**config.mk**
```make
export PLATFORM = asap7
export DESIGN_NAME = key_loader
export DESIGN_NICKNAME = d
export VERILOG_FILES = /design/src/rtl/key_loader.sv
export SDC_FILE = /design/constraint.sdc
export NUM_CORES = 1
export LEC_CHECK = 0
export ABC_AREA = 1
export BUFFER_PORTS_ARGS = -buffer_cell BUFx4_ASAP7_75t_R
export CAP_MARGIN = 10
export CORE_MARGIN = 2.5
export CORE_UTILIZATION = 40
export CORNER = TC
export CTS_CLUSTER_DIAMETER = 40
export DETAILED_ROUTE_END_ITERATION = 12
export GPL_TIMING_DRIVEN = 0
export RECOVER_POWER = 50
export SLEW_MARGIN = 20
export SYNTH_ARGS = -nofsm -noshare
export SYNTH_HDL_FRONTEND = slang
export SYNTH_SLANG_ARGS = --single-unit
export TNS_END_PERCENT = 20
```
**constraint.sdc**
```tcl
# times in ps, capacitances in fF
create_clock -name CK -period 210 [get_ports CK]
set_input_delay 42 -clock CK [delete_from_list [all_inputs] [get_ports CK]]
set_output_delay 42 -clock CK [all_outputs]
set_load 2 [all_outputs]
```
**src/rtl/key_loader.sv**
```systemverilog
// key_loader: serial key loader for a logic-locked core.
// Shifts KEY_W bits (LSB first) into a shadow register and commits them to
// keyinput atomically, so the locked core never sees a partial key. A load
// aborts into FAIL when the gap between accepted bits reaches TIMEOUT.
// Optional feature macro: KEY_LOADER_PARITY_EN adds a trailing even-parity bit
// that must match the key before it is committed.
module key_loader #(
   parameter int KEY_W   = 2,
   parameter int TIMEOUT = 15
) (
   input  logic             CK,
   input  logic             RST,
   input  logic             START,
   input  logic             KEY_SI,
   input  logic             KEY_SI_VALID,
   output logic [KEY_W-1:0] keyinput,
   output logic             KEY_READY,
   output logic             BUSY,
   output logic             ERR
);

   localparam int CNT_W = $clog2(KEY_W + 1);
   localparam int IDL_W = $clog2(TIMEOUT + 1);

   typedef enum logic [1:0] {
      S_IDLE   = 2'd0,
      S_SHIFT  = 2'd1,
`ifdef KEY_LOADER_PARITY_EN
      S_PARITY = 2'd2,
`endif
      S_FAIL   = 2'd3
   } state_t;

   state_t             state_q, state_d;
   logic [KEY_W-1:0]   shadow_q, shadow_d;
   logic [CNT_W-1:0]   bitcnt_q, bitcnt_d;
   logic [IDL_W-1:0]   idle_q, idle_d;
   logic [KEY_W-1:0]   key_q, key_d;
   logic               ready_q, ready_d;
   logic               err_q, err_d;

   logic [KEY_W-1:0]   shadow_set;
   logic               last_bit;
   logic               idle_hit;

   // Shadow with the incoming bit placed at bitcnt; feeds both shifting and the final commit.
   always_comb begin
      shadow_set = shadow_q;
      for (int i = 0; i < KEY_W; i++) begin
         if (bitcnt_q == CNT_W'(i)) shadow_set[i] = KEY_SI;
      end
   end

   assign last_bit = (bitcnt_q == CNT_W'(KEY_W - 1));
   // The idle cycle that would bring the gap count up to TIMEOUT aborts the load.
   assign idle_hit = (idle_q == IDL_W'(TIMEOUT - 1));

   // Next-state and output-register logic; committed outputs only change on commit or failure.
   always_comb begin
      state_d  = state_q;
      shadow_d = shadow_q;
      bitcnt_d = bitcnt_q;
      idle_d   = idle_q;
      key_d    = key_q;
      ready_d  = ready_q;
      err_d    = err_q;
      unique case (state_q)
         S_IDLE: begin
            if (START) begin
               state_d  = S_SHIFT;
               shadow_d = '0;
               bitcnt_d = '0;
               idle_d   = '0;
               err_d    = 1'b0;
            end
         end
         S_SHIFT: begin
            if (KEY_SI_VALID) begin
               shadow_d = shadow_set;
               bitcnt_d = bitcnt_q + CNT_W'(1);
               idle_d   = '0;
               if (last_bit) begin
`ifdef KEY_LOADER_PARITY_EN
                  state_d = S_PARITY;
`else
                  state_d = S_IDLE;
                  key_d   = shadow_set;
                  ready_d = 1'b1;
`endif
               end
            end else if (idle_hit) begin
               state_d = S_FAIL;
               idle_d  = '0;
               key_d   = '0;
               ready_d = 1'b0;
               err_d   = 1'b1;
            end else begin
               idle_d = idle_q + IDL_W'(1);
            end
         end
`ifdef KEY_LOADER_PARITY_EN
         S_PARITY: begin
            if (KEY_SI_VALID) begin
               idle_d = '0;
               // Even parity: the extra bit equals the XOR of all key bits.
               if (KEY_SI == ^shadow_q) begin
                  state_d = S_IDLE;
                  key_d   = shadow_q;
                  ready_d = 1'b1;
               end else begin
                  state_d = S_FAIL;
                  key_d   = '0;
                  ready_d = 1'b0;
                  err_d   = 1'b1;
               end
            end else if (idle_hit) begin
               state_d = S_FAIL;
               idle_d  = '0;
               key_d   = '0;
               ready_d = 1'b0;
               err_d   = 1'b1;
            end else begin
               idle_d = idle_q + IDL_W'(1);
            end
         end
`endif
         S_FAIL: begin
            state_d = S_IDLE;
         end
         default: begin
            state_d = S_IDLE;
         end
      endcase
   end

   // State and datapath registers; reset clears everything including the shadow key.
   always_ff @(posedge CK) begin
      if (RST) begin
         state_q  <= S_IDLE;
         shadow_q <= '0;
         bitcnt_q <= '0;
         idle_q   <= '0;
         key_q    <= '0;
         ready_q  <= 1'b0;
         err_q    <= 1'b0;
      end else begin
         state_q  <= state_d;
         shadow_q <= shadow_d;
         bitcnt_q <= bitcnt_d;
         idle_q   <= idle_d;
         key_q    <= key_d;
         ready_q  <= ready_d;
         err_q    <= err_d;
      end
   end

   assign keyinput  = key_q;
   assign KEY_READY = ready_q;
`ifdef KEY_LOADER_PARITY_EN
   assign BUSY      = (state_q == S_SHIFT) || (state_q == S_PARITY);
`else
   assign BUSY      = (state_q == S_SHIFT);
`endif
   assign ERR       = err_q;

endmodule

```
After elaboration in Yosys (flattened, before gate mapping)
Cells that the tools add are included.
W data, S select, Z words.
{"block": "classes", "n_addsub": 2, "n_mul": 0, "n_div": 0, "order_cmp": 0, "n_eq_ne": 10, "shifts": 0, "muxes": 26, "n_bitwise": 0, "reduce_logical": 9}
{"cell": "$mux W2", "count": 10}
{"cell": "$mux W4", "count": 3}
{"cell": "$pmux W2 S2", "count": 3}
{"cell": "$reduce_and A3 Y1", "count": 3}
{"cell": "$mux W1", "count": 8}
{"cell": "$pmux W4 S2", "count": 1}
{"cell": "$ne A2 B2 Y1 const B", "count": 3}
{"cell": "$ne A3 B2 Y1 const B", "count": 2}
{"cell": "$add A4 B1 Y4 const B", "count": 1}
{"cell": "$eq A2 B1 Y1 const B", "count": 2}
{"cell": "$eq A4 B4 Y1 const B", "count": 1}
{"cell": "$logic_not A2 Y1", "count": 2}
{"cell": "$ne A2 B1 Y1 const B", "count": 2}
{"cell": "$reduce_and A4 Y1", "count": 1}
{"cell": "$reduce_bool A2 Y1", "count": 2}
{"cell": "$add A2 B1 Y2 const B", "count": 1}
{"cell": "$pmux W1 S2", "count": 1}
{"cell": "$reduce_and A2 Y1", "count": 1}
{"block": "totals", "ff_bits": 14, "latchBits": 0, "ramBits": 0, "mem_bits_ro": 0, "in_bits": 5, "wordCells": 54, "memories": 0}

Logic depth before layout (Yosys ltp)
Gate-level depths: netlist of run 1.
{"block": "logic_depth", "depth_word": 4, "depth_mapped": 6, "depth_no_buf": 6}

Least setup slack after synthesis of run 1
No wires, ideal clock.
{"block": "synth_timing", "path_kind": "flip-flop to flip-flop", "start": "register state_q[1]", "end": "register idle_q[1]", "arrival_time_ps": 176.5, "slack_ps": 11.9, "stages_incl_launch_ff": 7, "n_path_buf": 0, "path_cell_list": "DFFHQNx1 > INVx3 > NOR2x2 > NAND2x2 > NOR2x2 > OAI21x1 > AOI21x1"}
{"block": "synth_via", "elab_chain_len": 3, "elab_cells_between_ends": 6}
{"element": "from (decl)", "line": "34", "source": "state_t state_q, state_d;"}
{"element": "from (signal assigned)", "line": "147", "source": "state_q <= state_d;"}
{"element": "$eq A2 B1 Y1 (*)"}
{"element": "via BUSY", "line": "18", "source": "output logic BUSY,"}
{"element": "$reduce_bool A2 Y1 (no line)"}
{"element": "$reduce_and A2 Y1 (no line)"}
{"element": "to (signal assigned)", "line": "150", "source": "idle_q <= idle_d;"}
{"element": "to (decl)", "line": "37", "source": "logic [IDL_W-1:0] idle_q, idle_d;"}
The timed path passes the listed nets; every way through them passes the cells marked *.
A chain may end at the register's enable or synchronous reset.

Final worst setup path of run 1
{"block": "layout_timing", "start": "register state_q[1]", "end": "output port BUSY"}
{"block": "layout_via", "elab_chain_len": 1}
{"element": "$eq A2 B1 Y1", "line": "162", "source": "assign BUSY = (state_q == S_SHIFT);"}
{"element": "to (decl)", "line": "18"}
Every way passes these cells.

==> impl_metrics.yaml, run 1 <==
sta:
  period_share_pct: 96.85
  finalSetupViolCount: 0
  finalCriticalPeriod_ps: 203.4
  relSlewSlack_pct: 80.91
  drv_slew: 0
  holdWs_ps: 12.82
  worst_slew_pin_slew_ps: 61.09
  skew_ps: 2.567
  final.setup.tns_ps: 0
  fmax_mhz: 4917
  rsz0062_at_grt: "yes"
  hold_viol: 0
worst_hold_path:
  hold_start: "RST"
  holdPathEnd: "idle_q[0]$_SDFFE_PP0P_"
  hold_path.class: "in -> reg"
  hold_depth: 2
place:
  place_area_um2: 13.49
  dp.cells: 139
  place_congestion: 0.4576
  hpwl_um: 154.9
  io_buffer_count: 8
routing:
  detail-route-antenna-nets: 0
  wl_per_cell_um: 1.264
  drtPass1Iterations: 2
  via_per_inst: 5.020
  dr.first_iter.drc_count: 10
  wl_m4_um: 9
  wl_m2_um: 81
  vias: 743
  routed_wl_um: 187
  dr_wl_m3_um: 88
  drc_errors: 0
layout:
  layout_common_cells: "AOI21x1, DFFHQNx1, NOR2x1"
  antenna_cells: 0
  final_cell_area_um2: 14.29
  syn_to_final_growth_pct: 23.58
  final_common_cell: "AOI21x1"
  fin_nets: 116
  layout-drive-gt1-share_pct: 37.27
  fin_cells: 148
power:
  p_clk_share_pct: 27.5
  p_comb_share_pct: 22.1
  powerDensity_nw_per_um2: 10970
  switchingPower_uw: 47.06
  seqPwrFrac_pct: 50.3
  vdd_ir_drop_max_uv: 3944
  p_leak_uw: 0.01238
  intPower_uw: 109.6
  p_sw_share_pct: 30.04
critical_path:
  timing.rr.start: "state_q[0]$_SDFFE_PP0P_"
  cp-start-kind: "flip-flop"
  rr_worst_depth: 7
  slowest_delay_ps: 68
  crit_path_cell_trace: "INVx3, NOR2x2, BUFx4"
  worstSetupPathType: "reg -> out"
  end_kind: "primary output"
  rrSetupSlack_ps: 8
  cp_data_required_time_ps: 168
  worstReg2RegEnd: "keyinput[0]$_SDFFE_PP0P_"
  crit_fanout: 2
  crit_slowest_cell: "DFFHQNx2"
  worstPathArrival_ps: 161
yosys:
  synth_cells: 93
  yosysWarnings: 1
  syn_avg_cell_area_um2: 0.1243
  ys_ff_latch: 13
  ys_seq_area_share_pct: 32.79
  ys_types: 20
  syn-num-nets: 98
  syn_area_um2: 11.56
cts:
  clock_latency_ps: 41
  cts_made_buffers: 3
  cts_sinks: 13
  cts_htree_levels: 1
  root_buffer: "BUFx2"
  cts_tree: "built"
  clock_path_buffers: 2
  ctsHoldBuffers: 0
  clkTransAtPathRegs_ps: 24
grt:
  grt_max_degree: 10
  grt.overflow.total: 0
  grtUsageTotal_pct: 2.182
  grt_pass1_vias: 700
  grt_pass1_wl_um: 300
floorplan:
  num_rows: 19
  core_area_um2: 27.15
  start_util_pct: 42.59
  dieArea_um2: 107.7
  dieWidth_um: 10.38
  io_pins: 10
  die_y_um: 10.38
run:
  cap_violations: 0
run_status:
  status: "complete, no violations"
[worst max-delay path by stage]
stage	from	end	slack [ps]	cells after the start
3_5_place_dp	state_q[1]$_SDFFE_PP0P_	KEY_READY$_SDFFE_PP0P_	0.7	5
6_report	state_q[1]$_SDFFE_PP0P_	BUSY	7	3
4_1_cts	state_q[0]$_SDFFE_PP0P_	bitcnt_q[1]$_SDFFE_PP0P_	-0.4	6
5_1_grt	state_q[0]$_SDFFE_PP0P_	keyinput[0]$_SDFFE_PP0P_	-0.9	7
3_3_place_gp	state_q[1]$_SDFFE_PP0P_	keyinput[1]$_SDFFE_PP0P_	3	5
2_1_floorplan	state_q[1]$_SDFFE_PP0P_	idle_q[1]$_SDFFE_PP0P_	12	6
[flip-flops by register name (all words and copies together), names as in the netlist]
name and cells:
state_q 2, bitcnt_q 2, idle_q 4, shadow_q 1, ERR 1, keyinput 2
KEY_READY 1
[routing by layer]
layer / global-route usage (%) / vias up / part of all wire (%)
M6: 0 / 0 / 0
M2: 4.925 / 387 / 43
M7: 0 / - / 0
M1: - / 323 / -
M3: 3.909 / 24 / 47
M5: 0.8181 / 0 / 3.2
M4: 0.9934 / 9 / 4.8
[critical path, delay by kind of cell, from the launching register on]
family	cells	cell delay, ps
DFF	1	68
and+or+nand+nor	1	10
buffers and inverters	2	42
[power groups by stage]
| stage | sequential (uW) | clock [uW] | combinational [uW] |
|---|---|---|---|
| 3_3_place_gp | 82.2 | 0 | 31.3 |
| 2_1_floorplan | 82.0 | 0 | 25.1 |
| 4_1_cts | 78.8 | 44.1 | 33.5 |
| 5_1_grt | 78.9 | 46.7 | 36.4 |
| 6_report | 78.8 | 43.1 | 34.7 |
| 3_5_place_dp | 82.3 | 0 | 31.3 |
[synth_stat cells]
library cell,count,area share (%)
AND2x2,1,0.76
AND4x1,1,0.88
NAND3x2,1,2.5
OA21x2,2,1.8
AO21x1,3,2.3
BUFx2,2,1.3
AND3x1,2,1.5
INVx3,1,0.63
OAI21x1,5,5.0
NOR2x2,4,5.0
NAND2x1,11,8.3
INVx2,5,2.5
AOI21x1,13,13
NAND3x1,2,2.8
INVx1,10,3.8
NOR2x1,11,8.3
XOR2x2,1,1.4
OR2x2,2,1.5
NAND2x2,3,3.8
DFFHQNx1,13,33
[layout make-up]
type                    count  area, um2
inverters                  16     0.8019
plain buffers               2     0.1458
well taps                  38      1.108
multi-input cells          62      6.882
flip-flops and latches     13      3.805
clock buffers               4     0.2916
repair buffers             13      1.254
fillers                   151      12.86
[repair_timing]
action                     CTS  global route
resized for setup            2             0
setup buffers                3             2
pin swaps                    0             2
setup endpoints to repair    1             6
[logic make-up (layout without fill, tap and decap cells)]
| logic type | after synthesis | count (layout) | synth area share [%] |
|---|---|---|---|
| AOI/OAI and AO/OA | 23 | 23 | 22.19 |
| xor gates and xnor gates | 1 | 1 | 1.387 |
| buffers and inverters | 18 | 35 | 8.197 |
| DFF | 13 | 13 | 32.79 |
| and+or+nand+nor | 38 | 38 | 35.44 |
[stage by stage]
stage	setup slack, ps	util [%]	power (uW)
after floorplan	11.90	-	107.1
after global placement	2.986	49.68	113.5
after detailed placement	0.6566	49.68	113.6
after CTS	-0.4392	51.99	156.5
after global routing	-0.8928	52.63	162.0
final	6.625	52.63	156.7
No activity file was read; power rests on OpenSTA's default activity.
==> run 2: changes to the inputs <==
==> constraint.sdc (replaced) <==
# times in ps, capacitances in fF
create_clock -name CK -period 240 [get_ports CK]
set_input_delay 48 -clock CK [delete_from_list [all_inputs] [get_ports CK]]
set_output_delay 48 -clock CK [all_outputs]
set_load 2 [all_outputs]
==> impl_metrics.yaml, run 2 (synthesized netlist as in run 1, its figures left out) <==
run_status:
  status: "complete, no violations"
cts:
  root_buffer: "BUFx2"
  cts_sinks: 13
  clkTransAtPathRegs_ps: 24
  cts_tree: "built"
  clock_latency_ps: 41
  clock_path_buffers: 2
  ctsHoldBuffers: 0
  cts_made_buffers: 3
  cts_htree_levels: 1
place:
  dp_slack_ps: 30.66
  io_buffer_count: 8
  hpwl_um: 154.9
  place_congestion: 0.4576
critical_path:
  cp_data_required_time_ps: 268
  crit_fanout: 4
  rr_worst_depth: 6
  worstPathArrival_ps: 239
  end_kind: "flip-flop"
  worstSetupPathType: "reg -> reg"
  cp-start-kind: "flip-flop"
grt:
  grt.overflow.total: 0
  grt_pass1_vias: 682
  grt_max_degree: 10
  grtUsageTotal_pct: 2.150
  grt_pass1_wl_um: 295
sta:
  rsz0062_at_grt: "no"
  finalCriticalPeriod_ps: 210.7
  hold_viol: 0
  worst_slew_pin_slew_ps: 61.51
  period_share_pct: 87.81
  fmax_mhz: 4745
  relSlewSlack_pct: 80.78
  skew_ps: 2.398
  final.setup.tns_ps: 0
  worst_slack_ps: 29.27
  finalSetupViolCount: 0
  drv_slew: 0
power:
  vdd_ir_drop_max_uv: 3248
  p_leak_uw: 0.01189
  powerDensity_nw_per_um2: 9699
layout:
  multiInputGateArea_um2: 6.707
  fill_cells: 151
  syn_to_final_growth_pct: 19.80
  layout_common_cells: "NOR2x1, AOI21x1, DFFHQNx1"
  layout-drive-gt1-share_pct: 32.71
  fin_nets: 113
  register_area_um2: 3.805
  top_register: "idle_q"
  antenna_cells: 0
  largest_reg_flops: 4
routing:
  drc_errors: 0
  dr_wl_m3_um: 87
  wl_m4_um: 9
  dr.first_iter.drc_count: 11
  detail-route-antenna-nets: 0
  wl_per_cell_um: 1.255
  vias: 734
  drtPass1Iterations: 2
  via_per_inst: 5.062
  routed_wl_um: 182
  wl_m2_um: 79
floorplan:
  die_y_um: 10.38
  num_rows: 19
  core_area_um2: 27.15
  start_util_pct: 42.59
  dieWidth_um: 10.38
  io_pins: 10
  dieArea_um2: 107.7
run:
  cap_violations: 0
worst_hold_path:
  hold_depth: 2
  hold_path.class: "in -> reg"
==> run 2: worst paths after layout <==
check,startpoint,to,slack (ps)
worst max register to register,state_q[1]$_SDFFE_PP0P_,keyinput[0]$_SDFFE_PP0P_,29
worst max-delay path,state_q[1]$_SDFFE_PP0P_,keyinput[0]$_SDFFE_PP0P_,29
worst min-delay path,RST,idle_q[0]$_SDFFE_PP0P_,19
worst min register to register,shadow_q[0]$_SDFFE_PP0P_,shadow_q[0]$_SDFFE_PP0P_,70
==> run 2: area by class of cell <==
cell class                      count  area share (%)
Timing Repair Buffer               10           7.158
Buffer                              2           1.053
Tap cell                           38           8.000
Inverter                           16           5.789
Multi-Input combinational cell     62           48.42
Sequential cell                    13           27.47
Clock buffer                        4           2.105
==> run 2: worst max-delay path, cell delays in order, from the launching register on <==
cell and delay [ps]:
DFFHQNx2 67, BUFx3 28, NAND2x2 20, NOR2x2 18
NAND2x1 34, NAND3x1 16, AOI21x1 14
==> run 2: stage by stage <==
step | cells | hold WS (ps) | instance area (um2) | total power, uW | util [%]
floorplan | 93 | 57.74 | 11.56 | 93.74 | -
global route | 145 | 17.49 | 13.85 | 139.1 | 51.02
detailed placement | 139 | 68.29 | 13.49 | 99.39 | 49.68
finish | 145 | 19.14 | 13.85 | 134.3 | 51.02
global placement | 139 | 66.40 | 13.49 | 99.31 | 49.68
CTS | 144 | 18.70 | 13.88 | 135.3 | 51.13
==> run 2: what timing repair did <==
item	CTS	global route
endpoints found under the setup margin	1	1
pin swaps	0	1
setup buffers	1	1
resized for setup	1	0
==> run 2: power breakdown <==
group	leakage (uW)	internal, uW	total, uW	switching, uW
Sequential	0.00292	66.7	69.3	2.61
Combinational	0.00869	10.4	27.5	17.1
Clock	0.000273	16.9	37.6	20.7
Total	0.0119	94.0	134	40.3
==> run 2: per-layer routing <==
| layer | global-route usage, % | part of all wire (%) | vias up |
|---|---|---|---|
| M7 | 0 | 0 | - |
| M6 | 0 | 0 | 0 |
| M5 | 0.8181 | 3.3 | 0 |
| M4 | 0.9934 | 4.9 | 9 |
| M3 | 3.798 | 48 | 26 |
| M2 | 4.894 | 43 | 382 |
| M1 | - | - | 317 |
==> run 3: changes to the inputs <==
--- a/config.mk
+++ b/config.mk
@@ -9,11 +9,12 @@
 export BUFFER_PORTS_ARGS = -buffer_cell BUFx4_ASAP7_75t_R
 export CAP_MARGIN = 10
 export CORE_MARGIN = 2.5
-export CORE_UTILIZATION = 40
+export CORE_UTILIZATION = 60
 export CORNER = TC
 export CTS_CLUSTER_DIAMETER = 40
 export DETAILED_ROUTE_END_ITERATION = 12
 export GPL_TIMING_DRIVEN = 0
+export PLACE_DENSITY = 0.83
 export RECOVER_POWER = 50
 export SLEW_MARGIN = 20
 export SYNTH_ARGS = -nofsm -noshare
==> impl_metrics.yaml, run 3 (synthesized netlist as in run 1, its figures left out) <==
critical_path:
  rr_worst_depth: 5
  worstReg2RegEnd: "keyinput[0]$_SDFFE_PP0P_"
  crit_fanout: 6
  rrSetupSlack_ps: 28
  timing.rr.start: "idle_q[0]$_SDFFE_PP0P_"
  worstPathArrival_ps: 185
  crit_slowest_cell: "DFFHQNx1"
  worstSetupPathType: "reg -> out"
  crit_path_cell_trace: "NOR2x2, BUFx4"
  end_kind: "primary output"
  cp_data_required_time_ps: 192
  cp-start-kind: "flip-flop"
  slowest_delay_ps: 70
power:
  powerDensity_nw_per_um2: 9910
  intPower_uw: 93.56
  p_clk_share_pct: 28.2
  p_sw_share_pct: 30.22
  p_leak_uw: 0.01176
  p_comb_share_pct: 20.1
  switchingPower_uw: 40.52
  seqPwrFrac_pct: 51.6
  vdd_ir_drop_max_uv: 3098
routing:
  via_per_inst: 5.265
  dr_wl_m3_um: 74
  vias: 716
  wl_per_cell_um: 1.287
  detail-route-antenna-nets: 0
  wl_m2_um: 72
  drtPass1Iterations: 3
  drc_errors: 0
  wl_m4_um: 15
  routed_wl_um: 175
  dr.first_iter.drc_count: 12
worst_hold_path:
  hold_path.class: "in -> reg"
  holdPathEnd: "idle_q[0]$_SDFFE_PP0P_"
  hold_depth: 2
  hold_start: "RST"
layout:
  top_register: "idle_q"
  layout_common_cells: "NOR2x1, AOI21x1, DFFHQNx1"
  fin_nets: 112
  syn_to_final_growth_pct: 17.02
  antenna_cells: 0
  fill_cells: 88
  largest_reg_flops: 4
  layout-drive-gt1-share_pct: 32.08
floorplan:
  start_util_pct: 66.08
  die_y_um: 9.389
  io_pins: 10
  dieWidth_um: 9.389
  num_rows: 15
  dieArea_um2: 88.15
  core_area_um2: 17.50
cts:
  ctsHoldBuffers: 0
  cts_tree: "built"
  clkTransAtPathRegs_ps: 24
  cts_made_buffers: 3
  clock_path_buffers: 2
  cts_sinks: 13
  root_buffer: "BUFx2"
  clock_latency_ps: 42
  cts_htree_levels: 1
grt:
  grt.overflow.total: 0
  grt_pass1_vias: 704
  grt_pass1_wl_um: 311
  grt_max_degree: 10
  grtUsageTotal_pct: 2.837
sta:
  fmax_mhz: 4294
  period_share_pct: 97.04
  finalCriticalPeriod_ps: 232.9
  final.setup.tns_ps: 0
  skew_ps: 2.761
  drv_slew: 0
  finalSetupViolCount: 0
  worst_slack_ps: 7.115
  rsz0062_at_grt: "no"
  relSlewSlack_pct: 80.66
  worst_slew_pin_slew_ps: 61.88
  hold_viol: 0
place:
  place_congestion: 0.4848
  dp_slack_ps: 30.50
  io_buffer_count: 8
  hpwl_um: 150.4
run_status:
  status: "complete, no violations"
run:
  cap_violations: 0
[run 3: metal layers]
metal	share of wire [%]	track usage, %
M2	41	6.116
M3	42	4.641
M4	8.6	1.287
M5	8.0	1.998
M6	0	0
M7	0	0
[run 3: power by group through the flow]
stage	registers (uW)	logic (uW)	clock network [uW]
final	69.2	27.0	37.9
after global routing	69.4	28.4	41.1
after CTS	69.2	27.5	38.1
after detailed placement	72.0	27.4	0
after global placement	71.9	27.1	0
after floorplan	71.8	22.0	0
[run 3: how the worst max path moves through the flow]
stage	from	end	slack, ps	cells past startpoint
floorplan	state_q[1]$_SDFFE_PP0P_	idle_q[1]$_SDFFE_PP0P_	42	6
global placement	state_q[0]$_SDFFE_PP0P_	keyinput[1]$_SDFFE_PP0P_	34	6
detailed placement	idle_q[0]$_SDFFE_PP0P_	keyinput[0]$_SDFFE_PP0P_	30	5
CTS	state_q[0]$_SDFFE_PP0P_	BUSY	7	2
global route	state_q[1]$_SDFFE_PP0P_	BUSY	0.4	3
finish	state_q[0]$_SDFFE_PP0P_	BUSY	7	2
[run 3: cell type report]
class	instances	area, um2	share of cell area [%]
buffer	2	0.1458	1.078
clock buffer	4	0.2916	2.155
inverter	16	0.8019	5.927
multi-input combinational	62	6.707	49.57
sequential	13	3.805	28.13
tap	30	0.8748	6.466
timing repair buffer	9	0.9040	6.681
[run 3: worst max-delay path: cells and delay by family (launching register included)]
kind / cells / cell delay [ps]
buffers and inverters: 1 / 38
AND/OR/NAND/NOR: 1 / 34
flip-flops: 1 / 70
[run 3: timing repair]
action                                  4_1_cts  5_1_grt
setup buffers                                 1        0
endpoints found under the setup margin        1        0
resized for setup                             1        0
[run 3: through the flow]
stage | cell area [um2] | cells | total power (uW) | hold slack, ps | utilization, %
after global placement | 13.25 | 131 | 99.04 | 66.29 | 75.75
after CTS | 13.65 | 136 | 134.8 | 17.70 | 78.00
final | 13.53 | 136 | 134.1 | 18.28 | 77.33
after detailed placement | 13.25 | 131 | 99.37 | 66.89 | 75.75
after global routing | 13.53 | 136 | 138.9 | 16.74 | 77.33
after floorplan | 11.56 | 93 | 93.74 | 57.74 | -
